**src/rtl/fetch_pkg.sv**
```systemverilog
// Shared fetch/decode definitions: opcode extraction, fetch FSM states and the
// buffered-instruction payload.
package fetch_pkg;

   localparam int unsigned WORD_W   = 16;
   localparam int unsigned OPCODE_W = 4;

   localparam logic [OPCODE_W-1:0] OPCODE_JMPIMM    = 4'hC;
   localparam logic [WORD_W-1:0]   RESET_PC_DEFAULT = 16'h0000;

   typedef enum logic [1:0] {
      S_INS  = 2'd0,
      S_EXT  = 2'd1,
      S_HOLD = 2'd2
   } state_t;

   typedef struct packed {
      logic [WORD_W-1:0] ins;
      logic [WORD_W-1:0] ext;
      logic [WORD_W-1:0] pc;
   } insn_t;

   // Opcode field as seen by both fetch and decode.
   function automatic logic [OPCODE_W-1:0] opcode_of(input logic [WORD_W-1:0] word);
      return word[WORD_W-1 -: OPCODE_W];
   endfunction

   function automatic logic needs_ext(input logic [OPCODE_W-1:0] opcode);
      return opcode == OPCODE_JMPIMM;
   endfunction

endpackage

```
**src/rtl/fetch_pc.sv**
```systemverilog
// Fetch PC bookkeeping: current pc, and the pending-redirect target used while
// an in-flight memory request is drained and its data discarded.
module fetch_pc
   import fetch_pkg::*;
#(
   parameter logic [WORD_W-1:0] RESET_PC = RESET_PC_DEFAULT
) (
   input  logic              clk,
   input  logic              rst,
   input  logic              redirect,
   input  logic [WORD_W-1:0] redirect_pc,
   input  logic              busy,
   input  logic              ack,
   input  logic              advance,
   input  logic [WORD_W-1:0] next_pc,
   output logic [WORD_W-1:0] pc,
   output logic [WORD_W-1:0] target,
   output logic              discard
);

   // Redirect outranks everything; a busy port defers the jump until its ack.
   always_ff @(posedge clk) begin
      if (rst) begin
         pc      <= RESET_PC;
         target  <= RESET_PC;
         discard <= 1'b0;
      end else if (redirect) begin
         if (busy) begin
            discard <= 1'b1;
            target  <= redirect_pc;
         end else begin
            pc      <= redirect_pc;
            discard <= 1'b0;
         end
      end else if (discard && ack) begin
         pc      <= target;
         discard <= 1'b0;
      end else if (advance) begin
         pc <= next_pc;
      end
   end

endmodule

```
**src/rtl/fetch.sv**
```systemverilog
// Instruction fetch stage: single-outstanding imem port, optional extension
// word assembly, stall hold buffer and redirect handling.
module fetch
   import fetch_pkg::*;
#(
   parameter logic [WORD_W-1:0] RESET_PC = RESET_PC_DEFAULT
) (
   input  logic              cpu_clk,
   input  logic              cpu_rst,
   output logic              imem_req,
   output logic [WORD_W-1:0] imem_addr,
   input  logic              imem_ack,
   input  logic [WORD_W-1:0] imem_data,
   input  logic              stall,
   input  logic              redirect,
   input  logic [WORD_W-1:0] redirect_pc,
   output logic [WORD_W-1:0] ins,
   output logic [WORD_W-1:0] ext,
   output logic              ins_en,
   output logic [WORD_W-1:0] ins_pc
);

   state_t            state;
   insn_t             hold_buf;
   insn_t             cur_c;
   logic [WORD_W-1:0] pc;
   logic [WORD_W-1:0] target;
   logic [WORD_W-1:0] next_pc_c;
   logic              discard;
   logic              ack_c;
   logic              busy_c;
   logic              complete_c;

   assign ack_c      = imem_req & imem_ack;
   assign busy_c     = imem_req & ~imem_ack;
   assign complete_c = ack_c & ~redirect & ~discard &
                       ((state == S_EXT) |
                        ((state == S_INS) & ~needs_ext(opcode_of(imem_data))));
   assign next_pc_c  = pc + ((state == S_EXT) ? WORD_W'(2) : WORD_W'(1));

   // Instruction being completed this cycle.
   always_comb begin
      cur_c    = '0;
      cur_c.pc = pc;
      if (state == S_EXT) begin
         cur_c.ins = hold_buf.ins;
         cur_c.ext = imem_data;
      end else begin
         cur_c.ins = imem_data;
      end
   end

   fetch_pc #(
      .RESET_PC (RESET_PC)
   ) u_pc (
      .clk         (cpu_clk),
      .rst         (cpu_rst),
      .redirect    (redirect),
      .redirect_pc (redirect_pc),
      .busy        (busy_c),
      .ack         (ack_c),
      .advance     (complete_c),
      .next_pc     (next_pc_c),
      .pc          (pc),
      .target      (target),
      .discard     (discard)
   );

   always_ff @(posedge cpu_clk) begin
      if (cpu_rst) begin
         state     <= S_INS;
         imem_req  <= 1'b0;
         imem_addr <= RESET_PC;
         ins       <= '0;
         ext       <= '0;
         ins_pc    <= '0;
         ins_en    <= 1'b0;
         hold_buf  <= '0;
      end else begin
         ins_en <= 1'b0;
         if (redirect) begin
            // A busy port keeps its address until ack; the data is then dropped.
            state <= S_INS;
            if (!busy_c) begin
               imem_req  <= 1'b1;
               imem_addr <= redirect_pc;
            end
         end else if (discard) begin
            if (ack_c) begin
               state     <= S_INS;
               imem_req  <= 1'b1;
               imem_addr <= target;
            end
         end else if (complete_c) begin
            imem_addr <= next_pc_c;
            if (stall) begin
               state    <= S_HOLD;
               imem_req <= 1'b0;
               hold_buf <= cur_c;
            end else begin
               state    <= S_INS;
               imem_req <= 1'b1;
               ins      <= cur_c.ins;
               ext      <= cur_c.ext;
               ins_pc   <= cur_c.pc;
               ins_en   <= 1'b1;
            end
         end else begin
            case (state)
               S_INS: begin
                  imem_req <= 1'b1;
                  if (ack_c) begin
                     hold_buf.ins <= imem_data;
                     imem_addr    <= pc + WORD_W'(1);
                     state        <= S_EXT;
                  end else begin
                     imem_addr <= pc;
                  end
               end
               S_EXT: ;
               S_HOLD: begin
                  if (!stall) begin
                     state     <= S_INS;
                     imem_req  <= 1'b1;
                     imem_addr <= pc;
                     ins       <= hold_buf.ins;
                     ext       <= hold_buf.ext;
                     ins_pc    <= hold_buf.pc;
                     ins_en    <= 1'b1;
                  end
               end
               default: state <= S_INS;
            endcase
         end
      end
   end

endmodule

```
**config.mk**
```make
export PLATFORM = ihp-sg13g2
export DESIGN_NAME = fetch
export DESIGN_NICKNAME = d
export VERILOG_FILES = /design/src/rtl/fetch_pkg.sv /design/src/rtl/fetch_pc.sv /design/src/rtl/fetch.sv
export SDC_FILE = /design/constraint.sdc
export NUM_CORES = 1
export LEC_CHECK = 0
export CELL_PAD_IN_SITES_DETAIL_PLACEMENT = 1
export CELL_PAD_IN_SITES_GLOBAL_PLACEMENT = 2
export CORE_MARGIN = 20
export CORE_UTILIZATION = 42
export DETAILED_ROUTE_END_ITERATION = 12
export DONT_BUFFER_PORTS = 1
export PLACE_DENSITY = 0.9
export SYNTH_ARGS = -nofsm -noshare
export SYNTH_HDL_FRONTEND = slang
export SYNTH_HIERARCHICAL = 1
export SYNTH_SLANG_ARGS = --single-unit
export TNS_END_PERCENT = 5
```
**constraint.sdc**
```tcl
create_clock -name cpu_clk -period 2.3 [get_ports cpu_clk]
set_input_delay 0.115 -clock cpu_clk [delete_from_list [all_inputs] [get_ports cpu_clk]]
set_output_delay 0.115 -clock cpu_clk [all_outputs]
set_load 0.01 [all_outputs]
```
**ihp-sg13g2_excerpts/config.mk**
```make
# Excerpt of ihp-sg13g2/config.mk
# A value set with ?= is a default, which the design's own settings replace.
export DONT_USE_CELLS += \
sg13g2_lgcp_1 \
sg13g2_sighold \
sg13g2_slgcp_1 \
sg13g2_dfrbp_2
export MIN_ROUTING_LAYER    ?= Metal2
export MAX_ROUTING_LAYER    ?= Metal5
```
**ihp-sg13g2_excerpts/tech.lef**
```lef
# Excerpt of ihp-sg13g2/lef/sg13g2_tech.lef
LAYER Metal1
  TYPE ROUTING ;
  DIRECTION HORIZONTAL ;
  PITCH 0.42 ;
  WIDTH 0.16 ;
END Metal1
LAYER Metal2
  TYPE ROUTING ;
  DIRECTION VERTICAL ;
  PITCH 0.48 ;
  WIDTH 0.20 ;
END Metal2
LAYER Metal3
  TYPE ROUTING ;
  DIRECTION HORIZONTAL ;
  PITCH 0.42 ;
  WIDTH 0.20 ;
END Metal3
LAYER Metal4
  TYPE ROUTING ;
  DIRECTION VERTICAL ;
  PITCH 0.48 ;
  WIDTH 0.20 ;
END Metal4
LAYER Metal5
  TYPE ROUTING ;
  DIRECTION HORIZONTAL ;
  PITCH 0.42 ;
  WIDTH 0.20 ;
END Metal5
# Excerpt of ihp-sg13g2/lef/sg13g2_stdcell.lef
SITE CoreSite
  CLASS CORE ;
  SIZE 0.48 BY 3.78 ;
END CoreSite
```
**ihp-sg13g2_excerpts/setRC.tcl**
```tcl
# Excerpt of ihp-sg13g2/setRC.tcl
# Resistance in kohm and capacitance in pF, per um of wire. Final timing uses extracted values instead.
set_layer_rc -layer Metal2 -resistance 2.53519E-03 -capacitance 1.69121E-04
set_layer_rc -layer Metal3 -resistance 1.54329E-03 -capacitance 1.82832E-04
set_layer_rc -layer Metal4 -resistance 6.31424E-04 -capacitance 1.66454E-04
set_layer_rc -layer Metal5 -resistance 6.84051E-04 -capacitance 8.57431E-05
set_wire_rc -signal -resistance 2.07259E-03 -capacitance 1.73072E-04
set_wire_rc -clock -resistance 2.48603E-03 -capacitance 1.44812E-04
```
**ihp-sg13g2_excerpts/cells.lib**
```liberty
/* Excerpt of the cell library that the flow read, with its values unchanged. Cells: for some kinds
   of gate, the type with the most total area after synthesis (run 1). Some cells of the worst setup
   path after synthesis (run 1) are included. Some of that path's arcs have their delay table, with
   only the index points near the path's slews and loads. Everything else is left out. */
/* ihp-sg13g2/lib/sg13g2_stdcell_typ_1p20V_25C.lib */
library (sg13g2_stdcell_typ_1p20V_25C) {
  delay_model : table_lookup;
  capacitive_load_unit (1,pf);
  leakage_power_unit : "1pW";
  time_unit : "1ns";
  voltage_unit : "1V";
  nom_temperature : 25;
  nom_voltage : 1.2;
  operating_conditions (sg13g2_stdcell_typ_1p20V_25C) {
    process : 1;
    temperature : 25;
    voltage : 1.2;
  }
  lu_table_template (TIMING_DELAY_7x7ds1) {
    variable_1 : input_net_transition;
    variable_2 : total_output_net_capacitance;
  }
  cell (sg13g2_a21oi_2) {
    area : 14.5152;
    pin (Y) {
      direction : "output";
      function : "!((A1*A2)+B1)";
      timing () {
        related_pin : "A1";
        timing_sense : negative_unate;
        timing_type : combinational;
        cell_rise (TIMING_DELAY_7x7ds1) {
          index_1 ("0.0186, 0.0966");
          index_2 ("0.001, 0.0468");
          values ( \
            "0.0426892, 0.17852", \
            "0.0672979, 0.210893" \
          );
        }
      }
    }
    pin (A1) {
      direction : "input";
      capacitance : 0.00581304;
    }
    pin (A2) {
      direction : "input";
      capacitance : 0.00608028;
    }
    pin (B1) {
      direction : "input";
      capacitance : 0.00564011;
    }
  }
  cell (sg13g2_buf_8) {
    area : 23.5872;
    pin (X) {
      direction : "output";
      function : "A";
      timing () {
        related_pin : "A";
        timing_sense : positive_unate;
        timing_type : combinational;
        cell_fall (TIMING_DELAY_7x7ds1) {
          index_1 ("0.0186, 0.0966, 0.174");
          index_2 ("0.001, 0.1872");
          values ( \
            "0.0630408, 0.128584", \
            "0.100198, 0.166951", \
            "0.124937, 0.193854" \
          );
        }
      }
    }
    pin (A) {
      direction : "input";
      capacitance : 0.00856578;
    }
  }
  cell (sg13g2_dfrbpq_1) {
    area : 48.9888;
    cell_leakage_power : 510.516;
    pin (Q) {
      direction : "output";
      function : "IQ";
    }
    pin (CLK) {
      direction : "input";
      capacitance : 0.00276968;
    }
    pin (D) {
      direction : "input";
      capacitance : 0.00141962;
    }
    pin (RESET_B) {
      direction : "input";
      capacitance : 0.00508666;
    }
    ff (IQ,IQN) {
      clear : "RESET_B'";
      clocked_on : "CLK";
      next_state : "D";
    }
  }
  cell (sg13g2_mux2_1) {
    area : 18.144;
    cell_leakage_power : 246.339;
    pin (X) {
      direction : "output";
      function : "(!S*A0)+(S*A1)";
    }
    pin (A0) {
      direction : "input";
      capacitance : 0.00278055;
    }
    pin (A1) {
      direction : "input";
      capacitance : 0.00288461;
    }
    pin (S) {
      direction : "input";
      capacitance : 0.00505031;
    }
  }
  cell (sg13g2_nand2_1) {
    area : 7.2576;
    cell_leakage_power : 81.2456;
    pin (Y) {
      direction : "output";
      function : "!(A*B)";
    }
    pin (A) {
      direction : "input";
      capacitance : 0.00288593;
    }
    pin (B) {
      direction : "input";
      capacitance : 0.00297812;
    }
  }
  cell (sg13g2_nor3_2) {
    area : 16.3296;
    pin (Y) {
      direction : "output";
      function : "!(A+B+C)";
      timing () {
        related_pin : "C";
        timing_sense : negative_unate;
        timing_type : combinational;
        cell_rise (TIMING_DELAY_7x7ds1) {
          index_1 ("0.0186, 0.0966");
          index_2 ("0.001, 0.0468, 0.078");
          values ( \
            "0.0462979, 0.253526, 0.390759", \
            "0.0695274, 0.282839, 0.420789" \
          );
        }
      }
    }
    pin (A) {
      direction : "input";
      capacitance : 0.00575969;
    }
    pin (B) {
      direction : "input";
      capacitance : 0.0057518;
    }
    pin (C) {
      direction : "input";
      capacitance : 0.00557185;
    }
  }
  cell (sg13g2_o21ai_1) {
    area : 9.072;
    pin (Y) {
      direction : "output";
      function : "!((A1+A2)*B1)";
      timing () {
        related_pin : "A2";
        timing_sense : negative_unate;
        timing_type : combinational;
        cell_fall (TIMING_DELAY_7x7ds1) {
          index_1 ("0.0186, 0.0966");
          index_2 ("0.001, 0.0234, 0.039");
          values ( \
            "0.0393224, 0.133673, 0.19786", \
            "0.0625656, 0.168741, 0.233757" \
          );
        }
      }
    }
    pin (A1) {
      direction : "input";
      capacitance : 0.00337155;
    }
    pin (A2) {
      direction : "input";
      capacitance : 0.0033406;
    }
    pin (B1) {
      direction : "input";
      capacitance : 0.00320963;
    }
  }
  cell (sg13g2_or2_1) {
    area : 9.072;
    pin (X) {
      direction : "output";
      function : "(A+B)";
      timing () {
        related_pin : "B";
        timing_sense : positive_unate;
        timing_type : combinational;
        cell_fall (TIMING_DELAY_7x7ds1) {
          index_1 ("0.0186, 0.0966");
          index_2 ("0.001, 0.0234");
          values ( \
            "0.0860163, 0.150795", \
            "0.117977, 0.183621" \
          );
        }
      }
    }
    pin (A) {
      direction : "input";
      capacitance : 0.00246875;
    }
    pin (B) {
      direction : "input";
      capacitance : 0.00229712;
    }
  }
}
```
Cells and area after synthesis (run 1), for the excerpt's cell types
{ "synth_cell_usage": {"columns": ["cell_type", "n", "area_um2"], "rows": [
  ["dfrbpq_1", 149, 7299.3],
  ["nand2_1", 144, 1045.1],
  ["mux2_1", 48, 870.9],
  ["buf_8", 20, 471.7],
  ["o21ai_1", 48, 435.5],
  ["nor3_2", 22, 359.3],
  ["a21oi_2", 15, 217.7],
  ["or2_1", 12, 108.9],
  ["other types (29)", 576, 5484.8],
  ["total", 1034, 16293.2]
]} }

Slew, load and delay along the worst setup path after synthesis (run 1)
No wires, ideal clock.
{ "synth_launch": {"path_type": "flip-flop to flip-flop", "launch_clock_arrival_ns": 0.0000} }
{ "synth_arcs": {"columns": ["cell_type", "pins", "edges", "in_slew_ns", "fanout", "load_pF", "cell_delay_ns"], "rows": [
  ["dfrbpq_1", "CLK->Q", "rise->fall", 0.0000, 4, 0.0120, 0.1722],
  ["buf_4", "A->X", "fall->fall", 0.0459, 8, 0.0241, 0.0916],
  ["or2_1", "B->X", "fall->fall", 0.0340, 1, 0.0036, 0.0997],
  ["buf_4", "A->X", "fall->fall", 0.0298, 8, 0.0254, 0.0848],
  ["nor3_2", "C->Y", "fall->rise", 0.0345, 5, 0.0175, 0.1260],
  ["nand2_2", "A->Y", "rise->fall", 0.1476, 1, 0.0084, 0.0787],
  ["buf_8", "A->X", "fall->fall", 0.0587, 8, 0.0410, 0.0964],
  ["inv_4", "A->Y", "fall->rise", 0.0320, 2, 0.0260, 0.0388],
  ["buf_16", "A->X", "rise->rise", 0.0361, 10, 0.0566, 0.0755],
  ["buf_8", "A->X", "rise->rise", 0.0287, 10, 0.0352, 0.0742],
  ["or2_1", "B->X", "rise->rise", 0.0313, 1, 0.0035, 0.0652],
  ["o21ai_1", "A2->Y", "rise->fall", 0.0257, 1, 0.0036, 0.0523],
  ["buf_4", "A->X", "fall->fall", 0.0425, 5, 0.0246, 0.0903],
  ["buf_8", "A->X", "fall->fall", 0.0342, 10, 0.0258, 0.0792],
  ["or4_1", "A->X", "fall->fall", 0.0257, 1, 0.0059, 0.2076],
  ["a21oi_2", "A1->Y", "fall->rise", 0.0512, 1, 0.0014, 0.0542]
]} }
{ "synth_capture": {"t_arrival_ns": 1.4866, "required_time_ns": 2.1726, "setup_slack_ns": 0.6860} }

==> summary.json, run 1 <==
{
  "cts-root-buf": {"value": "sg13g2_buf_8"},
  "cp_max_fo": {"value": 8},
  "p_leak": {"value": 1130, "unit": "nW"},
  "total_clock_buffers_created_by_cts": {"value": 49},
  "worstSkewPairLatency": {"value": 0.37, "unit": "ns"},
  "start_util": {"value": 42.9, "unit": "%"},
  "worstRegToRegCells": {"value": 10},
  "fanout_violations": {"value": 1},
  "clock-sinks": {"value": 149},
  "firstDrtPassIters": {"value": 4},
  "maxCapViolations": {"value": 0},
  "cts_buffer_depth": {"value": 3},
  "cts_tree": {"value": "built"},
  "timing_max_transition_violations_final": {"value": 0},
  "crit-reg2reg-launch": {"value": "state[0]"},
  "launch_point_of_the_worst_path": {"value": "state[0]"},
  "synth.yosys.seq_area_share": {"value": 44.8, "unit": "%"},
  "period_minus_slack": {"value": 2.22, "unit": "ns"},
  "syn_inst": {"value": 1034},
  "report.final.hold_viol_count": {"value": 2},
  "synth_top_area_share": {"value": 44.8, "unit": "%"},
  "most-common-layout-cells": {"value": "149 x sg13g2_dfrbpq_1, 149 x sg13g2_tiehi, 144 x sg13g2_nand2_1"},
  "worst-endpoint-arrival": {"value": 2.47, "unit": "ns"},
  "tap-cell-count": {"value": 0},
  "worst_hold_slack": {"value": -0.0139, "unit": "ns"},
  "drt.antenna.violating_nets": {"value": 0},
  "yosysUniqueCellTypes": {"value": 37},
  "setup_viol": {"value": 0},
  "worstSetupEndpoint": {"value": "u_pc/pc[9]"},
  "die_ar": {"value": 56200, "unit": "um^2"},
  "worst-endpoint-required": {"value": 2.55, "unit": "ns"},
  "dp.final_hpwl": {"value": 27.2, "unit": "mm"},
  "final_net_count": {"value": 1346},
  "relSlewSlack": {"value": 76.1, "unit": "%"},
  "yosys_warnings": {"value": 4},
  "gp_routability_congestion": {"value": 0.491},
  "power.density_cell_area": {"value": 367, "unit": "nW/um^2"},
  "failing_checks": {"value": "hold timing, fanout limit"},
  "syn_to_final_growth": {"value": 20.2, "unit": "%"},
  "totalPowerFinal": {"value": 0.00720, "unit": "W"},
  "post_route_cells_drive_above_1_share": {"value": 10.0, "unit": "%"},
  "num_vias": {"value": 7800},
  "drc_errors": {"value": 0},
  "critPathCaptureType": {"value": "register"},
  "hold_path.class": {"value": "input port to register"},
  "die_width": {"value": 237, "unit": "um"},
  "routed_wire_per_std_cell": {"value": 29.7, "unit": "um"},
  "clk_pin_slew_worst_paths": {"value": 0.03, "unit": "ns"},
  "fp.coreArea": {"value": 37900, "unit": "um^2"},
  "initial_antenna_violation_count": {"value": 0},
  "yosys-top-cells-area": {"value": "sg13g2_dfrbpq_1 45%, sg13g2_nand2_1 6.4%, sg13g2_mux2_1 5.3%"},
  "grt_pass1_wl": {"value": 58.7, "unit": "mm"},
  "clock_tree.htree_level_count": {"value": 5},
  "drt_iter0_markers": {"value": 327},
  "timing.critical_path.from_type": {"value": "register"},
  "top_level_ports": {"value": 103},
  "row_count": {"value": 51},
  "maximum_number_of_pins_on_one_net_before_global_route_repair": {"value": 94},
  "post-route-period-util": {"value": 96.5, "unit": "%"},
  "reg2reg_setup_slack": {"value": 0.08, "unit": "ns"},
  "die-height": {"value": 237, "unit": "um"},
  "syn_area": {"value": 16300, "unit": "um^2"},
  "worst_r2r_endpoint": {"value": "u_pc/pc[9]"},
  "wl": {"value": 39.2, "unit": "mm"},
  "overflow": {"value": 0},
  "finished_core_util": {"value": 51.6, "unit": "%"},
  "status": {"value": "finished, violations left"},
  "postSynthAreaPerCell": {"value": 15.8, "unit": "um^2"},
  "diodes": {"value": 0},
  "global_routing_usage_summed_across_all_routing_layers": {"value": 9.07, "unit": "%"},
  "worstSetupPathType": {"value": "register to register"},
  "dpl_worst_slack": {"value": 0.245, "unit": "ns"},
  "postSynthRegisterBits": {"value": 149},
  "rsz_0062_raised_after_global_routing": {"value": "no"},
  "fin_setup_tns": {"value": 0, "unit": "ns"},
  "clock_skew": {"value": 0.0106, "unit": "ns"},
  "fin_ws": {"value": 0.0799, "unit": "ns"},
  "port_buffers": {"value": 0},
  "synth.largest_area_cell": {"value": "sg13g2_dfrbpq_1"},
  "worst_slew_pin_slew": {"value": 0.599, "unit": "ns"},
  "max_rail_drop_vdd": {"value": 5.90, "unit": "mV"},
  "maxClockFrequency": {"value": 0.450, "unit": "GHz"},
  "vias_per_cell": {"value": 5.92},
  "first_global_vias": {"value": 8308}
}
## area by class of cell
cell class / count / area, um^2
multi-input combinational: 760 / 7530
clock inverter: 11 / 59.9
inverter: 24 / 142
fill: 2574 / 18300
tie: 149 / 1080
clock buffer: 49 / 1500
timing repair buffer: 176 / 1980
sequential: 149 / 7300
## critical path: stages (launching register included)
cell,delay (ns)
sg13g2_dfrbpq_1,0.27
sg13g2_nor2b_1,0.20
sg13g2_or4_1,0.19
sg13g2_nand2_2,0.20
sg13g2_inv_4,0.10
sg13g2_or2_1,0.10
sg13g2_o21ai_1,0.17
sg13g2_buf_1,0.20
sg13g2_or4_1,0.24
sg13g2_a21oi_2,0.06
sg13g2_dlygate4sd3_1,0.36
## cells by family (layout without fill, tap and decap cells)
group	count (synthesis)	in the layout	share of synthesized area, %
DFF	149	149	44.8
muxes	48	48	5.35
AOI/OAI and AO/OA	169	169	10.3
other	2	149	0.0891
xor gates and xnor gates	21	21	1.87
and+or+nand+nor	522	522	28.7
buffers and inverters	123	260	8.93
## worst min-delay path by stage
stage / start / end / slack (ns) / cells after the start
3_5_place_dp: redirect_pc[0] / u_pc/target[0] / 0.23 / 2
4_1_cts: redirect_pc[14] / imem_addr[14] / 0.002 / 3
5_1_grt: redirect_pc[7] / u_pc/pc[7] / 0.007 / 3
2_1_floorplan: redirect_pc[15] / u_pc/target[15] / 0.22 / 2
6_report: redirect / imem_addr[0] / -0.01 / 3
3_3_place_gp: redirect_pc[14] / u_pc/target[14] / 0.22 / 2
## synth_stat cells (all sizes together)
master	instances
o21ai	48
tiehi	2
nand3b	4
dfrbpq	149
and4	1
nand2b	6
mux2	48
or2	12
a21o	4
or4	19
nor3	103
buf	99
or3	2
nor2b	22
xnor2	15
and2	18
a221oi	8
and3	3
a22oi	4
nand4	5
a21oi	105
xor2	6
nor4	13
nand2	147
nor2	147
inv	24
nand3	20
## flip-flops by register name, summed over array words and instances (netlist names)
name	count
hold_buf	48
ext	16
imem_addr	16
ins	16
ins_pc	16
u_pc/pc	16
u_pc/target	16
state	2
imem_req	1
ins_en	1
u_pc/discard	1
## metrics by stage
stage                     hold WS (ns)  area [um^2]  cells
after global routing           0.00716        19600   1318
final                          -0.0139        19600   1318
after CTS                      0.00203        19400   1294
after detailed placement         0.227        16600   1159
after global placement           0.221        16600   1159
after floorplan                  0.219        17400   1181
## where the power goes
group	switching, W	internal, W
clock network	0.000957	0.00208
logic	0.000287	0.000203
registers	0.0000619	0.00361
## what timing repair did
action / in CTS / in global routing
hold endpoints to repair: 140 / 1
gates resized for setup: 0 / 1
setup endpoints to repair: 0 / 5
hold buffers: 75 / 1
setup buffers: 0 / 5
## per-layer routing
metal | track usage, % | vias up | wire length (um)
Metal5 | 0 | - | 7
Metal4 | 0.0391 | 2 | 673
Metal3 | 14.4 | 114 | 17600
Metal2 | 22.7 | 3669 | 20900
Metal1 | - | 4015 | -
No activity file was read; power rests on OpenSTA's default activity.
==> run 2: changes to the inputs <==
--- a/config.mk
+++ b/config.mk
@@ -5,6 +5,7 @@
 export SDC_FILE = /design/constraint.sdc
 export NUM_CORES = 1
 export LEC_CHECK = 0
+export CAP_MARGIN = 30
 export CELL_PAD_IN_SITES_DETAIL_PLACEMENT = 1
 export CELL_PAD_IN_SITES_GLOBAL_PLACEMENT = 2
 export CORE_MARGIN = 20
@@ -12,6 +13,7 @@
 export DETAILED_ROUTE_END_ITERATION = 12
 export DONT_BUFFER_PORTS = 1
 export PLACE_DENSITY = 0.9
+export RECOVER_POWER = 100
 export SYNTH_ARGS = -nofsm -noshare
 export SYNTH_HDL_FRONTEND = slang
 export SYNTH_HIERARCHICAL = 1
==> run 2 against run 1 <==
The flow still finishes with violations (hold timing, fanout limit). Via count about the same. Maximum frequency grew 0.76%. Core utilization is 0.30 points lower. First-iteration DRC count rose by 5.8%. Clock skew is 0.0011 ns higher. Wire length up 0.28%. Sequential share of layout area is 0.22 points higher. Global-route usage did not move. Non-clock buffer count is the same. Die area did not move. Total power hardly changed. Register-to-register slack gained 0.02 ns. Critical endpoint unchanged. Largest power group unchanged. Highest routed layer unchanged.
==> summary.json, run 2 (same netlist as run 1, synthesis figures left out) <==
{
  "status": {"value": "finished, violations left"},
  "failing_checks": {"value": "hold timing, fanout limit"},
  "most-common-layout-cells": {"value": "149 x sg13g2_dfrbpq_1, 149 x sg13g2_tiehi, 144 x sg13g2_nand2_1"},
  "postLayoutCellArea": {"value": 19500, "unit": "um^2", "change": "-0.57%"},
  "clock_skew": {"value": 0.0117, "unit": "ns", "change": "+0.00113 ns"},
  "rsz_0062_raised_after_global_routing": {"value": "no"},
  "placed_area": {"value": 16600, "unit": "um^2", "change": "unchanged"},
  "cp_max_fo": {"value": 8, "change": "unchanged"},
  "p_leak": {"value": 1140, "unit": "nW", "change": "+0.49%"},
  "timing_max_transition_violations_final": {"value": 0, "change": "unchanged"},
  "worst-endpoint-arrival": {"value": 2.45, "unit": "ns", "change": "-0.02 ns"},
  "top_level_ports": {"value": 103, "change": "unchanged"},
  "final_net_count": {"value": 1346, "change": "unchanged"},
  "first_global_vias": {"value": 8308, "change": "unchanged"},
  "drt_iter0_markers": {"value": 346, "change": "+5.8%"},
  "clock_tree.htree_level_count": {"value": 5, "change": "unchanged"},
  "firstDrtPassIters": {"value": 5, "change": "+1"},
  "port_buffers": {"value": 0, "change": "unchanged"},
  "period_minus_slack": {"value": 2.20, "unit": "ns", "change": "-0.0167 ns"},
  "power.density_cell_area": {"value": 369, "unit": "nW/um^2", "change": "+0.52%"},
  "relSlewSlack": {"value": 74.1, "unit": "%", "change": "-2.0 points"},
  "post_route_cells_drive_above_1_share": {"value": 8.04, "unit": "%", "change": "-2.0 points"},
  "fp.coreArea": {"value": 37900, "unit": "um^2", "change": "unchanged"},
  "maxClockFrequency": {"value": 0.454, "unit": "GHz", "change": "+0.76%"},
  "num_vias": {"value": 7796, "change": "-0.051%"},
  "worstSkewPairLatency": {"value": 0.37, "unit": "ns", "change": "about the same"},
  "critical_path.n_buffers_inverters": {"value": 3, "change": "unchanged"},
  "cts_buffer_depth": {"value": 3, "change": "unchanged"},
  "worst_slew_pin_slew": {"value": 0.649, "unit": "ns", "change": "+0.0497 ns"},
  "top_register": {"value": "hold_buf"},
  "report.final.hold_viol_count": {"value": 2, "change": "unchanged"},
  "maxCapViolations": {"value": 0, "change": "unchanged"},
  "cts_tree": {"value": "built"},
  "overflow": {"value": 0, "change": "unchanged"},
  "vias_per_cell": {"value": 5.92, "change": "about the same"},
  "tap-cell-count": {"value": 0, "change": "unchanged"},
  "total_clock_buffers_created_by_cts": {"value": 49, "change": "unchanged"},
  "crit_chain": {"value": "nor2b_1, or4_1, nand2_2, inv_4, or2_1, o21ai_1, buf_1, or4_1, a21oi_1, dlygate4sd3_1"},
  "drc_errors": {"value": 0, "change": "unchanged"},
  "clk_pin_slew_worst_paths": {"value": 0.03, "unit": "ns", "change": "about the same"},
  "setup_viol": {"value": 0, "change": "unchanged"},
  "numPlacedInstances": {"value": 1159, "change": "unchanged"},
  "post-route-period-util": {"value": 95.8, "unit": "%", "change": "-0.72 points"},
  "syn_to_final_growth": {"value": 19.6, "unit": "%"},
  "totalPowerFinal": {"value": 0.00719, "unit": "W", "change": "about the same"},
  "finished_core_util": {"value": 51.3, "unit": "%", "change": "-0.30 points"},
  "slowest_delay": {"value": 0.38, "unit": "ns", "change": "+0.02 ns"},
  "gp_routability_congestion": {"value": 0.491, "change": "unchanged"},
  "grt_pass1_wl": {"value": 58.7, "unit": "mm", "change": "unchanged"},
  "drt.antenna.violating_nets": {"value": 0, "change": "unchanged"},
  "initial_antenna_violation_count": {"value": 0, "change": "unchanged"},
  "worst_hold_slack": {"value": -0.0150, "unit": "ns", "change": "-0.00111 ns"},
  "critPathCaptureType": {"value": "register"},
  "maximum_number_of_pins_on_one_net_before_global_route_repair": {"value": 94, "change": "unchanged"},
  "largest_register_ffs": {"value": 48, "change": "unchanged"},
  "fanout_violations": {"value": 1, "change": "unchanged"},
  "fin_setup_tns": {"value": 0, "unit": "ns", "change": "unchanged"},
  "die_ar": {"value": 56200, "unit": "um^2", "change": "unchanged"},
  "worstSetupPathType": {"value": "register to register"},
  "hold_path.class": {"value": "input port to register"},
  "cp_slowest_cell": {"value": "sg13g2_dlygate4sd3_1"},
  "clock-sinks": {"value": 149, "change": "unchanged"},
  "die-height": {"value": 237, "unit": "um", "change": "unchanged"},
  "global_routing_usage_summed_across_all_routing_layers": {"value": 9.07, "unit": "%", "change": "unchanged"},
  "row_count": {"value": 51, "change": "unchanged"},
  "max_rail_drop_vdd": {"value": 5.90, "unit": "mV", "change": "about the same"},
  "start_util": {"value": 42.9, "unit": "%", "change": "unchanged"},
  "dp.final_hpwl": {"value": 27.2, "unit": "mm", "change": "unchanged"},
  "finalNonFillerCells": {"value": 1318, "change": "unchanged"},
  "crit_family": {"value": "simple AND/OR/NAND/NOR gates"},
  "cts-root-buf": {"value": "sg13g2_buf_8"},
  "worst-endpoint-required": {"value": 2.55, "unit": "ns", "change": "about the same"},
  "cp_common_cell": {"value": "sg13g2_or4_1"},
  "timing.critical_path.from_type": {"value": "register"},
  "routed_wire_per_std_cell": {"value": 29.8, "unit": "um", "change": "+0.28%"},
  "wl": {"value": 39.3, "unit": "mm", "change": "+0.28%"},
  "diodes": {"value": 0, "change": "unchanged"},
  "die_width": {"value": 237, "unit": "um", "change": "unchanged"}
}
run 2: final cells by class:
cell class                      instances  area (um^2)
Clock buffer                           49         1500
Clock inverter                         11         59.9
Fill cell                            2584        18500
Inverter                               24          142
Multi-Input combinational cell        760         7420
Sequential cell                       149         7300
Tie cell                              149         1080
Timing Repair Buffer                  176         1970
run 2: path summary, 6_finish.rpt:
check	startpoint	end	slack [ns]	cells after the start
max	state[0]	u_pc/pc[9]	0.1	10
min	redirect	imem_addr[0]	-0.01	3
max reg2reg	state[0]	u_pc/pc[9]	0.1	10
min reg2reg	hold_buf[12]	hold_buf[12]	0.30	2
run 2: repair_timing:
item | CTS | global route
hold buffers | 75 | 1
setup buffers | 0 | 5
gates resized for setup | 0 | 1
endpoints found under the hold margin | 140 | 1
setup endpoints to repair | 0 | 5
run 2: report_power, final:
part           internal (W)  switching [W]  total, W
Combinational      0.000200       0.000284  0.000484
Sequential          0.00361      0.0000623   0.00368
Clock               0.00208       0.000958   0.00303
run 2: worst register-to-register path, delay by kind of cell (launching register included):
kind	cells	stage delay, ns
buf+inv	3	0.70
flops	1	0.25
simple gates	5	0.81
compound gates	2	0.32
run 2: per-stage QoR:
| step | setup slack (ns) | hold WS, ns |
|---|---|---|
| 2_1_floorplan | 0.686 | 0.219 |
| 3_5_place_dp | 0.245 | 0.227 |
| 4_1_cts | 0.0514 | 0.00203 |
| 3_3_place_gp | 0.365 | 0.221 |
| 6_report | 0.0965 | -0.0150 |
| 5_1_grt | 0.0138 | 0.00716 |
run 2: metal layers:
layer / part of all wire (%) / track usage [%] / routed length [um] / up-vias
Metal1: - / - / - / 4018
Metal2: 53 / 22.7 / 21000 / 3665
Metal3: 45 / 14.4 / 17600 / 109
Metal4: 1.8 / 0.0391 / 704 / 4
Metal5: 0.033 / 0 / 13 / -
==> run 3: changes to the inputs <==
--- a/config.mk
+++ b/config.mk
@@ -12,6 +12,7 @@
 export CORE_UTILIZATION = 42
 export DETAILED_ROUTE_END_ITERATION = 12
 export DONT_BUFFER_PORTS = 1
+export HOLD_SLACK_MARGIN = 0.15
 export PLACE_DENSITY = 0.9
 export RECOVER_POWER = 100
 export SYNTH_ARGS = -nofsm -noshare
==> run 3 against run 2 <==
The flow finishes with violations (fanout limit). Sequential power barely moved. Design area is 3.3% higher. Combinational power up 7.2%. Register-to-register slack about the same. Critical endpoint is now ins[7]. Clock power is essentially flat. Wire length rose by 3.9%. Clock-buffer cell count stayed put. Cell count is 3.2% higher. Critical path depth shrank 1. Highest routed layer unchanged.
==> summary.json, run 3 (same netlist as run 1, synthesis figures left out) <==
{
  "critical_path.n_buffers_inverters": {"value": 3, "change": "unchanged"},
  "drt.antenna.violating_nets": {"value": 0, "change": "unchanged"},
  "fillCellCount": {"value": 2578, "change": "-0.23%"},
  "global_routing_usage_summed_across_all_routing_layers": {"value": 9.33, "unit": "%", "change": "+0.26 points"},
  "cts_tree": {"value": "built"},
  "relSlewSlack": {"value": 75.9, "unit": "%", "change": "+1.8 points"},
  "post-route-period-util": {"value": 95.8, "unit": "%", "change": "about the same"},
  "status": {"value": "finished, violations left"},
  "total_clock_buffers_created_by_cts": {"value": 49, "change": "unchanged"},
  "min_delay_worst_endpoint": {"value": "u_pc/target[3]"},
  "timing.critical_path.from_type": {"value": "register"},
  "fin_setup_tns": {"value": 0, "unit": "ns", "change": "unchanged"},
  "worstRegToRegCells": {"value": 9, "change": "-1"},
  "largest_register_ffs": {"value": 48, "change": "unchanged"},
  "max_rail_drop_vdd": {"value": 13.7, "unit": "mV", "change": "+130%"},
  "worst-endpoint-arrival": {"value": 2.45, "unit": "ns", "change": "about the same"},
  "port_buffers": {"value": 0, "change": "unchanged"},
  "start_util": {"value": 42.9, "unit": "%", "change": "unchanged"},
  "failing_checks": {"value": "fanout limit"},
  "clk_pin_slew_worst_paths": {"value": 0.03, "unit": "ns", "change": "about the same"},
  "grt_pass1_wl": {"value": 60.3, "unit": "mm", "change": "+2.8%"},
  "cp_max_fo": {"value": 8, "change": "unchanged"},
  "cts-root-buf": {"value": "sg13g2_buf_8"},
  "cp_common_cell": {"value": "sg13g2_nor3_1"},
  "crit_chain": {"value": "buf_1, nor2_2, nand3_1, nor3_1, buf_2, mux2_1, nor2_1, nor3_1, dlygate4sd3_1"},
  "die_ar": {"value": 56200, "unit": "um^2", "change": "unchanged"},
  "overflow": {"value": 0, "change": "unchanged"},
  "crit-reg2reg-launch": {"value": "u_pc/discard"},
  "diodes": {"value": 0, "change": "unchanged"},
  "gp_routability_congestion": {"value": 0.491, "change": "unchanged"},
  "die_width": {"value": 237, "unit": "um", "change": "unchanged"},
  "fin_ws": {"value": 0.0962, "unit": "ns", "change": "-0.000280 ns"},
  "crit_family": {"value": "buffers and inverters"},
  "dpl_worst_slack": {"value": 0.245, "unit": "ns", "change": "unchanged"},
  "num_vias": {"value": 8094, "change": "+3.8%"},
  "routed_wire_per_std_cell": {"value": 30.0, "unit": "um", "change": "+0.66%"},
  "final_net_count": {"value": 1388, "change": "+3.1%"},
  "dp.final_hpwl": {"value": 27.2, "unit": "mm", "change": "unchanged"},
  "wl": {"value": 40.8, "unit": "mm", "change": "+3.9%"},
  "most-common-layout-cells": {"value": "149 x sg13g2_dfrbpq_1, 149 x sg13g2_tiehi, 144 x sg13g2_nand2_1"},
  "clock-sinks": {"value": 149, "change": "unchanged"},
  "slowest_delay": {"value": 0.41, "unit": "ns", "change": "+0.03 ns"},
  "worstSkewPairLatency": {"value": 0.37, "unit": "ns", "change": "about the same"},
  "worstSetupPathType": {"value": "register to register"},
  "cp_slowest_cell": {"value": "sg13g2_nor3_1"},
  "worst_r2r_endpoint": {"value": "ins[7]"},
  "hold_path.class": {"value": "input port to register"},
  "worst_hold_slack": {"value": 0.159, "unit": "ns", "change": "+0.174 ns"},
  "top_register": {"value": "hold_buf"},
  "power.density_cell_area": {"value": 360, "unit": "nW/um^2", "change": "-2.6%"},
  "top_level_ports": {"value": 103, "change": "unchanged"},
  "fp.coreArea": {"value": 37900, "unit": "um^2", "change": "unchanged"},
  "initial_antenna_violation_count": {"value": 0, "change": "unchanged"},
  "timing_max_transition_violations_final": {"value": 0, "change": "unchanged"},
  "rsz_0062_raised_after_global_routing": {"value": "no"},
  "report.final.hold_viol_count": {"value": 0, "change": "-2"},
  "maxCapViolations": {"value": 0, "change": "unchanged"},
  "maximum_number_of_pins_on_one_net_before_global_route_repair": {"value": 89, "change": "-5.3%"},
  "drt_iter0_markers": {"value": 351, "change": "+1.4%"},
  "first_global_vias": {"value": 8415, "change": "+1.3%"},
  "fanout_violations": {"value": 1, "change": "unchanged"},
  "vias_per_cell": {"value": 5.95, "change": "+0.62%"},
  "firstDrtPassIters": {"value": 4, "change": "-1"},
  "period_minus_slack": {"value": 2.20, "unit": "ns", "change": "+0.000280 ns"},
  "maxClockFrequency": {"value": 0.454, "unit": "GHz", "change": "about the same"},
  "worst_slew_pin_slew": {"value": 0.603, "unit": "ns", "change": "-0.0454 ns"},
  "p_leak": {"value": 1100, "unit": "nW", "change": "-3.2%"},
  "post_route_cells_drive_above_1_share": {"value": 8.38, "unit": "%", "change": "+0.34 points"},
  "clock_tree.htree_level_count": {"value": 5, "change": "unchanged"},
  "die-height": {"value": 237, "unit": "um", "change": "unchanged"},
  "tap-cell-count": {"value": 0, "change": "unchanged"},
  "hold_start": {"value": "redirect"},
  "drc_errors": {"value": 0, "change": "unchanged"},
  "cts_buffer_depth": {"value": 3, "change": "unchanged"},
  "syn_to_final_growth": {"value": 23.5, "unit": "%"},
  "critPathCaptureType": {"value": "register"},
  "worst-endpoint-required": {"value": 2.55, "unit": "ns", "change": "about the same"},
  "setup_viol": {"value": 0, "change": "unchanged"},
  "reg2reg_setup_slack": {"value": 0.1, "unit": "ns", "change": "about the same"},
  "min_delay_path_depth": {"value": 4, "change": "+1"},
  "row_count": {"value": 51, "change": "unchanged"},
  "clock_skew": {"value": 0.00506, "unit": "ns", "change": "-0.00665 ns"}
}
[run 3: cell count changes in the layout (fill, tap and decap cells not counted), sizes merged]
cell / before / now
buf: 149 / 156
dlygate4sd3: 76 / 111
[run 3: power by group]
group	total [W]	switching, W	internal (W)
registers	0.00368	0.0000619	0.00361
logic	0.000519	0.000296	0.000223
clock network	0.00304	0.000967	0.00208
[run 3: what timing repair did]
action                                  4_1_cts  5_1_grt
endpoints found under the hold margin       149        0
hold buffers                                111        0
resized for setup                             0        5
setup buffers                                 0        5
endpoints found under the setup margin        0       17
[run 3: worst reg2reg max path, delay by kind of cell (launching register included)]
family	cells	stage delay (ns)
flip-flops	1	0.19
AND/OR/NAND/NOR	5	0.85
multiplexers	1	0.19
buffers and inverters	3	0.85
[run 3: how the worst max path moves through the flow]
stage / from / endpoint / slack [ns] / cells after the start
2_1_floorplan: u_pc/discard / u_pc/pc[10] / 0.69 / 15
3_3_place_gp: state[0] / ext[2] / 0.36 / 10
3_5_place_dp: state[0] / ext[2] / 0.24 / 10
4_1_cts: state[0] / u_pc/pc[1] / 0.03 / 11
5_1_grt: u_pc/discard / ins[7] / 0.01 / 9
6_report: u_pc/discard / ins[7] / 0.1 / 9
[run 3: through the flow]
step / power [W] / cells / util [%] / area, um^2
6_report: 0.00724 / 1360 / 53.0 / 20100
5_1_grt: 0.00745 / 1360 / 53.0 / 20100
4_1_cts: 0.00724 / 1330 / 52.7 / 20000
3_5_place_dp: 0.00407 / 1159 / 43.8 / 16600
3_3_place_gp: 0.00407 / 1159 / 43.8 / 16600
2_1_floorplan: 0.00404 / 1181 / - / 17400
[run 3: final cells by class]
cell class / count / area, um^2 / area share, %
repair buffers: 218 / 2600 / 12.9
clock inverters: 11 / 59.9 / 0.298
flip-flops and latches: 149 / 7300 / 36.3
multi-input cells: 760 / 7440 / 36.9
clock buffers: 49 / 1500 / 7.47
tie cells: 149 / 1080 / 5.37
inverters: 24 / 142 / 0.703
[run 3: metal layers]
| metal | part of all wire (%) | wire length (um) | up-vias | track usage, % |
|---|---|---|---|---|
| Metal1 | - | - | 4106 | - |
| Metal2 | 53 | 21700 | 3795 | 23.9 |
| Metal3 | 44 | 17800 | 189 | 14.3 |
| Metal4 | 3.2 | 1320 | 4 | 0.102 |
| Metal5 | 0.042 | 17 | - | 0 |
